$ cat config.mk
export PLATFORM = ihp-sg13g2
export DESIGN_NAME = if_fetch_stage
export DESIGN_NICKNAME = d
export VERILOG_FILES = /design/src/rtl/if_fetch_stage.sv
export SDC_FILE = /design/constraint.sdc
export NUM_CORES = 1
export LEC_CHECK = 0
export BUFFER_PORTS_ARGS = -buffer_cell sg13g2_buf_4
export CORE_MARGIN = 20
export CORE_UTILIZATION = 40
export CTS_CLUSTER_DIAMETER = 40
export CTS_CLUSTER_SIZE = 6
export DETAILED_ROUTE_END_ITERATION = 7
export GPL_ROUTABILITY_DRIVEN = 0
export PLACE_DENSITY = 0.73
export SETUP_SLACK_MARGIN = 0.05
export SLEW_MARGIN = 0
export SYNTH_ARGS = -nofsm -noshare
export SYNTH_HDL_FRONTEND = slang
export SYNTH_SLANG_ARGS = --single-unit
$ cat constraint.sdc
create_clock -name clk -period 1.73 [get_ports clk]
set_input_delay 0.346 -clock clk [delete_from_list [all_inputs] [get_ports clk]]
set_output_delay 0.346 -clock clk [all_outputs]
set_load 0.02 [all_outputs]
$ cat src/rtl/if_fetch_stage.sv
// Instruction-fetch stage: owns the PC, drives the ROM address and registers the fetched word.
// Optional IF_EARLY_JUMP_EN: resolve j/jal targets in the fetch cycle instead of waiting for a redirect.
module if_fetch_stage #(
    parameter logic [31:0] RESET_PC  = 32'h0000_0000,
    parameter int          ROM_WORDS = 32
) (
    input  logic        clk,
    input  logic        rst,
    input  logic        start,
    input  logic        stall,
    input  logic        redirect,
    input  logic [31:0] redirect_pc,
    input  logic [31:0] inst,
    output logic [31:0] addr,
    output logic [31:0] if_inst,
    output logic [31:0] if_pc,
    output logic [31:0] if_pc4,
    output logic        if_valid,
    output logic        halted,
    output logic        addr_err
);

    localparam logic [31:0] ROM_BYTES = 32'(ROM_WORDS) << 2;

    typedef enum logic [1:0] {
        S_IDLE,
        S_RUN,
        S_HALT
    } state_t;

    state_t      r_state;
    logic [31:0] r_pc;
    logic [31:0] r_if_inst;
    logic [31:0] r_if_pc;
    logic [31:0] r_if_pc4;
    logic        r_if_valid;
    logic        r_halted;
    logic        r_addr_err;

    logic [31:0] w_pc4;
    logic [31:0] w_next_pc;
    logic [31:0] w_redirect_tgt;
    logic        w_pc_in_range;
    logic        w_tgt_in_range;

    assign w_pc4          = r_pc + 32'd4;
    assign w_redirect_tgt = redirect_pc & ~32'd3;
    assign w_pc_in_range  = (r_pc < ROM_BYTES);
    assign w_tgt_in_range = (w_redirect_tgt < ROM_BYTES);

    always_comb begin
        w_next_pc = w_pc4;
`ifdef IF_EARLY_JUMP_EN
        if (inst[31:26] == 6'b000010 || inst[31:26] == 6'b000011) begin
            w_next_pc = {w_pc4[31:28], inst[25:0], 2'b00};
        end
`else
        w_next_pc = w_pc4;
`endif
    end

    always_ff @(posedge clk) begin
        if (rst) begin
            r_state    <= S_IDLE;
            r_pc       <= RESET_PC;
            r_if_inst  <= '0;
            r_if_pc    <= '0;
            r_if_pc4   <= '0;
            r_if_valid <= 1'b0;
            r_halted   <= 1'b0;
            r_addr_err <= 1'b0;
        end else begin
            case (r_state)
                S_IDLE: begin
                    r_if_valid <= 1'b0;
                    if (start) begin
                        r_state <= S_RUN;
                    end
                end
                S_RUN: begin
                    // Redirect flushes even under stall; the range check only runs on a fetch that would capture.
                    if (redirect) begin
                        r_pc       <= w_redirect_tgt;
                        r_if_valid <= 1'b0;
                    end else if (stall) begin
                        r_pc <= r_pc;
                    end else if (!w_pc_in_range) begin
                        r_addr_err <= 1'b1;
                        r_if_valid <= 1'b0;
                        r_halted   <= 1'b1;
                        r_state    <= S_HALT;
                    end else begin
                        r_if_inst  <= inst;
                        r_if_pc    <= r_pc;
                        r_if_pc4   <= w_pc4;
                        r_if_valid <= 1'b1;
                        r_pc       <= w_next_pc;
                    end
                end
                S_HALT: begin
                    r_if_valid <= 1'b0;
                    if (redirect) begin
                        r_pc <= w_redirect_tgt;
                        if (w_tgt_in_range) begin
                            r_halted <= 1'b0;
                            r_state  <= S_RUN;
                        end
                    end
                end
                default: begin
                    r_state    <= S_IDLE;
                    r_if_valid <= 1'b0;
                    r_halted   <= 1'b0;
                end
            endcase
        end
    end

    assign addr     = r_pc;
    assign if_inst  = r_if_inst;
    assign if_pc    = r_if_pc;
    assign if_pc4   = r_if_pc4;
    assign if_valid = r_if_valid;
    assign halted   = r_halted;
    assign addr_err = r_addr_err;

endmodule

==> results of run 1 <==
[layout by cell type, fill, tap and decap left out, drive strengths merged, types with 3 or more instances in the layout]
master  instances
or4             6
nor4           13
a22oi          16
nor3           20
tielo           6
o21ai          42
buf           302
nand3          18
nand2          69
xor2            3
inv            15
nand4           4
nand2b         42
nor2           16
tiehi         127
and2           63
a21oi          59
dfrbpq        127
[routing by layer]
layer	share of wire, %	routed length (um)	track usage, %	vias to the layer above
Metal2	51	12500	19.6	2263
Metal1	-	-	-	2697
Metal4	1.9	473	0	0
Metal3	47	11400	13.4	70
Metal5	0	0	0	-
[state kept, by name, summed over array words and instances, names as in the netlist]
signal and count:
addr 30, addr_err 1, halted 1, if_inst 32, if_pc 30, if_pc4 30
if_valid 1, r_state 2
[final cells by class]
type | instances | area share, %
clock inverters | 1 | 0.0348
flip-flops and latches | 127 | 39.8
inverters | 14 | 0.488
tie cells | 133 | 6.18
repair buffers | 253 | 20.9
multi-input cells | 387 | 23.0
clock buffers | 49 | 9.63
[power breakdown]
group	internal (uW)	switching, uW
sequential	4120	59.3
clock	2740	1080
combinational	315	387
total	7170	1520
[kinds of logic after synthesis]
family                 share of synthesized area, %
buffers and inverters                          5.99
flip-flops                                     59.5
AND/OR/NAND/NOR                                22.5
multiplexers                                  0.347
other                                         0.139
AO/OA/AOI/OAI                                  10.8
XOR/XNOR                                      0.694
[final timing paths]
| check | endpoint | slack, ns | cells after the start |
|---|---|---|---|
| max reg2reg | addr[2] | 0.11 | 8 |
| min | if_pc4[4] | 0.15 | 2 |
| max | addr[2] | 0.11 | 8 |
| min reg2reg | if_pc4[19] | 0.27 | 1 |
[through the flow]
stage          util (%)  worst slack, ns  area (sq um)  instances
4_1_cts            61.0           0.0861         15600        964
6_report           61.0            0.114         15600        964
5_1_grt            61.0           0.0230         15600        964
2_1_floorplan         -            0.423         11400        715
3_5_place_dp       55.1            0.113         14100        914
3_3_place_gp       55.1            0.122         14100        914
[timing repair]
item | CTS | global route
endpoints found under the setup margin | 0 | 33
hold buffers | 0 | 0
gates resized for setup | 0 | 10
==> results.md, run 1 <==
- H-Tree Depth: 5
- Worst Skew: 0.0132 ns
- Seq/Total Area, Yosys: 59.5%
- Global-route wire length before repair: 37500 um
- Largest stage delay on the critical path: 0.23 ns
- Reg2reg start: addr[24]
- Post-Syn Area per Cell: 17.9 sq um
- Synth unique cells: 32
- Port bufs: 191
- Worst-Skew Late Latency: 0.37 ns
- Mean number of vias per cell: 5.22
- Leak: 0.749 uW
- Drt first pass iters: 4
- CP startpoint: addr[24]
- Post-CTS Setup Bufs: 0
- IO Pins: 200
- Remaining Overflow, GRT: 0
- Critical path's top delay family: simple AND/OR/NAND/NOR gates
- Total Power: 8690 uW
- Largest net degree at the start of global routing: 17
- CP bufs+invs: 3
- CTS buffer count: 49
- Post-DP HPWL: 19300 um
- Yosys top cell area share: 59.5%
- WP data required: 1.95 ns
- Final net count: 1034
- Die Wd: 202 um
- Clock tree buffer depth: 3
- CTS clock-pin slew for the worst setup and hold paths: 0.02 ns
- Worst Setup End Kind: flip-flop
- Max Clock Freq: 619 MHz
- Synth-to-layout area growth: 49.5%
- Synth Cell Area: 10500 sq um
- Tightest Pin Transition: 0.322 ns
- Peak supply drop: 17300 uV
- Clock sink count: 127
- Initial antenna violation count: 0
- Maxcap violations: 0
- Fill cells: 1305
- Total track usage: 8.08%
- Total negative setup slack: 0 ns
- Final hold vios: 0
- #FFs+latches synth: 127
- FF/Latch Area: 6220 sq um
- CTS tree: done
- Top cells by count, synth: 127 x dfrbpq_1, 69 x nand2_1, 63 x and2_1, 59 x a21oi_1
- Area occupied by multi-input gates: 3590 sq um
- Crit path launch type: flip-flop
- Pins Over Slew Limit: 0
- Clock root buffer: buf_8
- Top cell type by total area after synthesis: dfrbpq_1
- Hold Path Class: in2reg
- CP max stage cell: dfrbpq_1
- Count leader, synth: dfrbpq_1
- Period Utilization, post-route: 93.4%
- Drt total wl: 24400 um
- Synth area leaders: dfrbpq_1 60%, and2_1 5.5%, a21oi_1 5.1%
- RSZ-0062 raised after global routing: true
- Post-route DRC: 0
- CP cell instances: nor4_2, nand4_1, buf_1, nor4_2, buf_1, buf_2, o21ai_1, a221oi_1
- Num tapcells: 0
- Primary FF master, synth: dfrbpq_1
- Iter 0 DRT Violations: 176
- CP Class: reg2reg
- YS warnings: 1
- Diode count: 0
- Violated checks: fanout limit
- Die height: 202 um
- Final Setup Violations: 0
- Max-fanout violation count: 1
- Mapped Cells: 584
- Core box area: 25600 sq um
- Final Hold Slack: 0.148 ns
- Die ar.: 40700 sq um
- Layout cell share with drive strength beyond 1: 26.9%
- Vias in the first global route: 5361
- Hold Path Origin: rst
- CP arrival: 1.84 ns
- Final Critical Period: 1.62 ns
- Vias: 5030
- CP Max Fanout: 6
- Initial core utilization: 40.8%
- Routed WL per cell: 25.3 um
- Slew HR: 87.2%
- Outcome: finished with violations
- Routed Antenna Nets: 0
- Row count: 42
- PwrDens: 556 nW/um^2
Note: power is estimated with default switching activity, not from simulation.
==> inputs of run 2 (changes only) <==
--- a/config.mk
+++ b/config.mk
@@ -13,6 +13,7 @@
 export DETAILED_ROUTE_END_ITERATION = 7
 export GPL_ROUTABILITY_DRIVEN = 0
 export PLACE_DENSITY = 0.73
+export RECOVER_POWER = 25
 export SETUP_SLACK_MARGIN = 0.05
 export SLEW_MARGIN = 0
 export SYNTH_ARGS = -nofsm -noshare
==> run 2 against run 1 <==
The run still ends with fanout limit unresolved. Via count increased by 0.24%. Critical path depth unchanged. Non-clock buffer count did not move. Combinational power fell by 3.7%. Sequential cell count did not move. Hold slack barely moved. Design area shrank 2.9%. Die area is the same.
==> results.md, run 2 (synthesis gave the netlist of run 1 again) <==
- Maxcap violations: 0 (unchanged)
- Total negative setup slack: 0 ns (unchanged)
- CP arrival: 1.84 ns (about the same)
- Most frequent cells in the layout: 130 x buf_4, 127 x dfrbpq_1, 127 x tiehi, 111 x buf_1, 69 x nand2_1 (was 192 x buf_4, 127 x dfrbpq_1, 127 x tiehi, 69 x nand2_1, 63 x and2_1)
- Post-DP HPWL: 19300 um (unchanged)
- Initial antenna violation count: 0 (unchanged)
- CTS buffer count: 49 (unchanged)
- Post-CTS Setup Bufs: 0 (unchanged)
- WP data required: 1.95 ns (about the same)
- Routed Antenna Nets: 0 (unchanged)
- Worst-Skew Late Latency: 0.37 ns (about the same)
- Violated checks: fanout limit (unchanged)
- Hold Path Class: in2reg (unchanged)
- Hold-critical path depth: 2 (unchanged)
- Clock root buffer: buf_8 (unchanged)
- R2R depth: 8 (unchanged)
- Commonest non-fill, non-tap cell in the layout: buf_4 (unchanged)
- CTS tree: done (unchanged)
- PwrDens: 571 nW/um^2 (was 556 nW/um^2)
- Peak supply drop: 16800 uV (was 17300 uV)
- Number of flip-flops in the largest register: 32 (unchanged)
- Leak: 0.759 uW (was 0.749 uW)
- Final net count: 1034 (unchanged)
- Global-route wire length before repair: 37500 um (unchanged)
- Reg2reg start: addr[24] (unchanged)
- Largest net degree at the start of global routing: 17 (unchanged)
- Max-fanout violation count: 1 (unchanged)
- Synth-to-layout area growth: 45.2% (was 49.5%)
- Crit path launch type: flip-flop (unchanged)
- Mean number of vias per cell: 5.23 (was 5.22)
- Period Utilization, post-route: 93.6% (was 93.4%)
- CP startpoint: addr[24] (unchanged)
- Die ar.: 40700 sq um (unchanged)
- H-Tree Depth: 5 (unchanged)
- Post-route DRC: 0 (unchanged)
- RSZ-0062 raised after global routing: true (unchanged)
- Remaining Overflow, GRT: 0 (unchanged)
- Num tapcells: 0 (unchanged)
- Core box area: 25600 sq um (unchanged)
- CP Class: reg2reg (unchanged)
- Row count: 42 (unchanged)
- Diode count: 0 (unchanged)
- Iter 0 DRT Violations: 178 (was 176)
- Total track usage: 8.08% (unchanged)
- Final non-filler cell total: 964 (unchanged)
- CP Max Fanout: 6 (unchanged)
- Die Wd: 202 um (unchanged)
- CTS clock-pin slew for the worst setup and hold paths: 0.02 ns (about the same)
- Worst Skew: 0.0143 ns (was 0.0132 ns)
- Pins Over Slew Limit: 0 (unchanged)
- Fill cells: 1349 (was 1305)
- Routed WL per cell: 25.3 um (about the same)
- Max Clock Freq: 618 MHz (was 619 MHz)
- Cell count after placement: 914 (unchanged)
- Outcome: finished with violations (unchanged)
- Initial core utilization: 40.8% (unchanged)
- Vias: 5042 (was 5030)
- Final hold vios: 0 (unchanged)
- IO Pins: 200 (unchanged)
- Clock sink count: 127 (unchanged)
- Final Critical Period: 1.62 ns (about the same)
- Drt first pass iters: 4 (unchanged)
- Drt total wl: 24400 um (about the same)
- Slew HR: 87.2% (about the same)
- Clock tree buffer depth: 3 (unchanged)
- Hold Path Origin: rst (unchanged)
- Vias in the first global route: 5361 (unchanged)
- Tightest Pin Transition: 0.322 ns (about the same)
- Die height: 202 um (unchanged)
- Final Setup Violations: 0 (unchanged)
- Layout cell share with drive strength beyond 1: 20.4% (was 26.9%)
- Worst Setup End Kind: flip-flop (unchanged)
- Port bufs: 191 (unchanged)
[run 2: cell count changes in the layout (fill, tap and decap cells not counted)]
cell and change:
buf_4 -62, buf_1 +62
[run 2: final cells by class]
class                   count  area [sq um]  area share (%)
clock buffers              49          1500            9.91
flip-flops and latches    127          6220            41.0
repair buffers            253          2820            18.6
clock inverters             1          5.44          0.0359
multi-input cells         387          3590            23.6
tie cells                 133           965            6.36
inverters                  14          76.2           0.502
[run 2: per-stage QoR]
step	util (%)	worst slack (ns)	hold slack, ns	instance area (sq um)	power, uW
floorplan	-	0.423	0.318	11400	4620
CTS	61.0	0.0861	0.130	15600	8750
global placement	55.1	0.122	0.267	14100	4890
detailed placement	55.1	0.113	0.268	14100	4900
global route	59.3	0.0230	0.0975	15200	8960
finish	59.3	0.111	0.147	15200	8660
[run 2: report_power, final]
part | total [uW] | switching (uW) | internal (uW)
clock network | 3810 | 1080 | 2740
logic | 676 | 386 | 289
registers | 4170 | 56.8 | 4120
total | 8660 | 1520 | 7140
[run 2: path summary, 6_finish.rpt]
| kind | endpoint | slack, ns |
|---|---|---|
| worst min-delay path | if_pc4[4] | 0.15 |
| worst max-delay path | addr[2] | 0.11 |
| worst max register to register | addr[2] | 0.11 |
| worst min register to register | if_pc4[27] | 0.27 |
[run 2: timing repair]
action                     CTS  global route
hold endpoints to repair     0             0
resized for setup            0            10
hold buffers                 0             0
setup endpoints to repair    0            33
[run 2: per-layer routing]
layer	GRT usage, %	vias up	wire [um]	part of all wire, %
Metal1	-	2694	-	-
Metal2	19.6	2279	12700	52
Metal3	13.4	69	11400	47
Metal4	0	0	286	1.2
Metal5	0	-	0	0
[run 2: critical path, cell delays in order, from the launching register on]
cell and delay, ns:
dfrbpq_1 0.23, nor4_2 0.15, nand4_1 0.22, buf_1 0.17
nor4_2 0.18, buf_1 0.18, buf_2 0.15, o21ai_1 0.07
a221oi_1 0.15
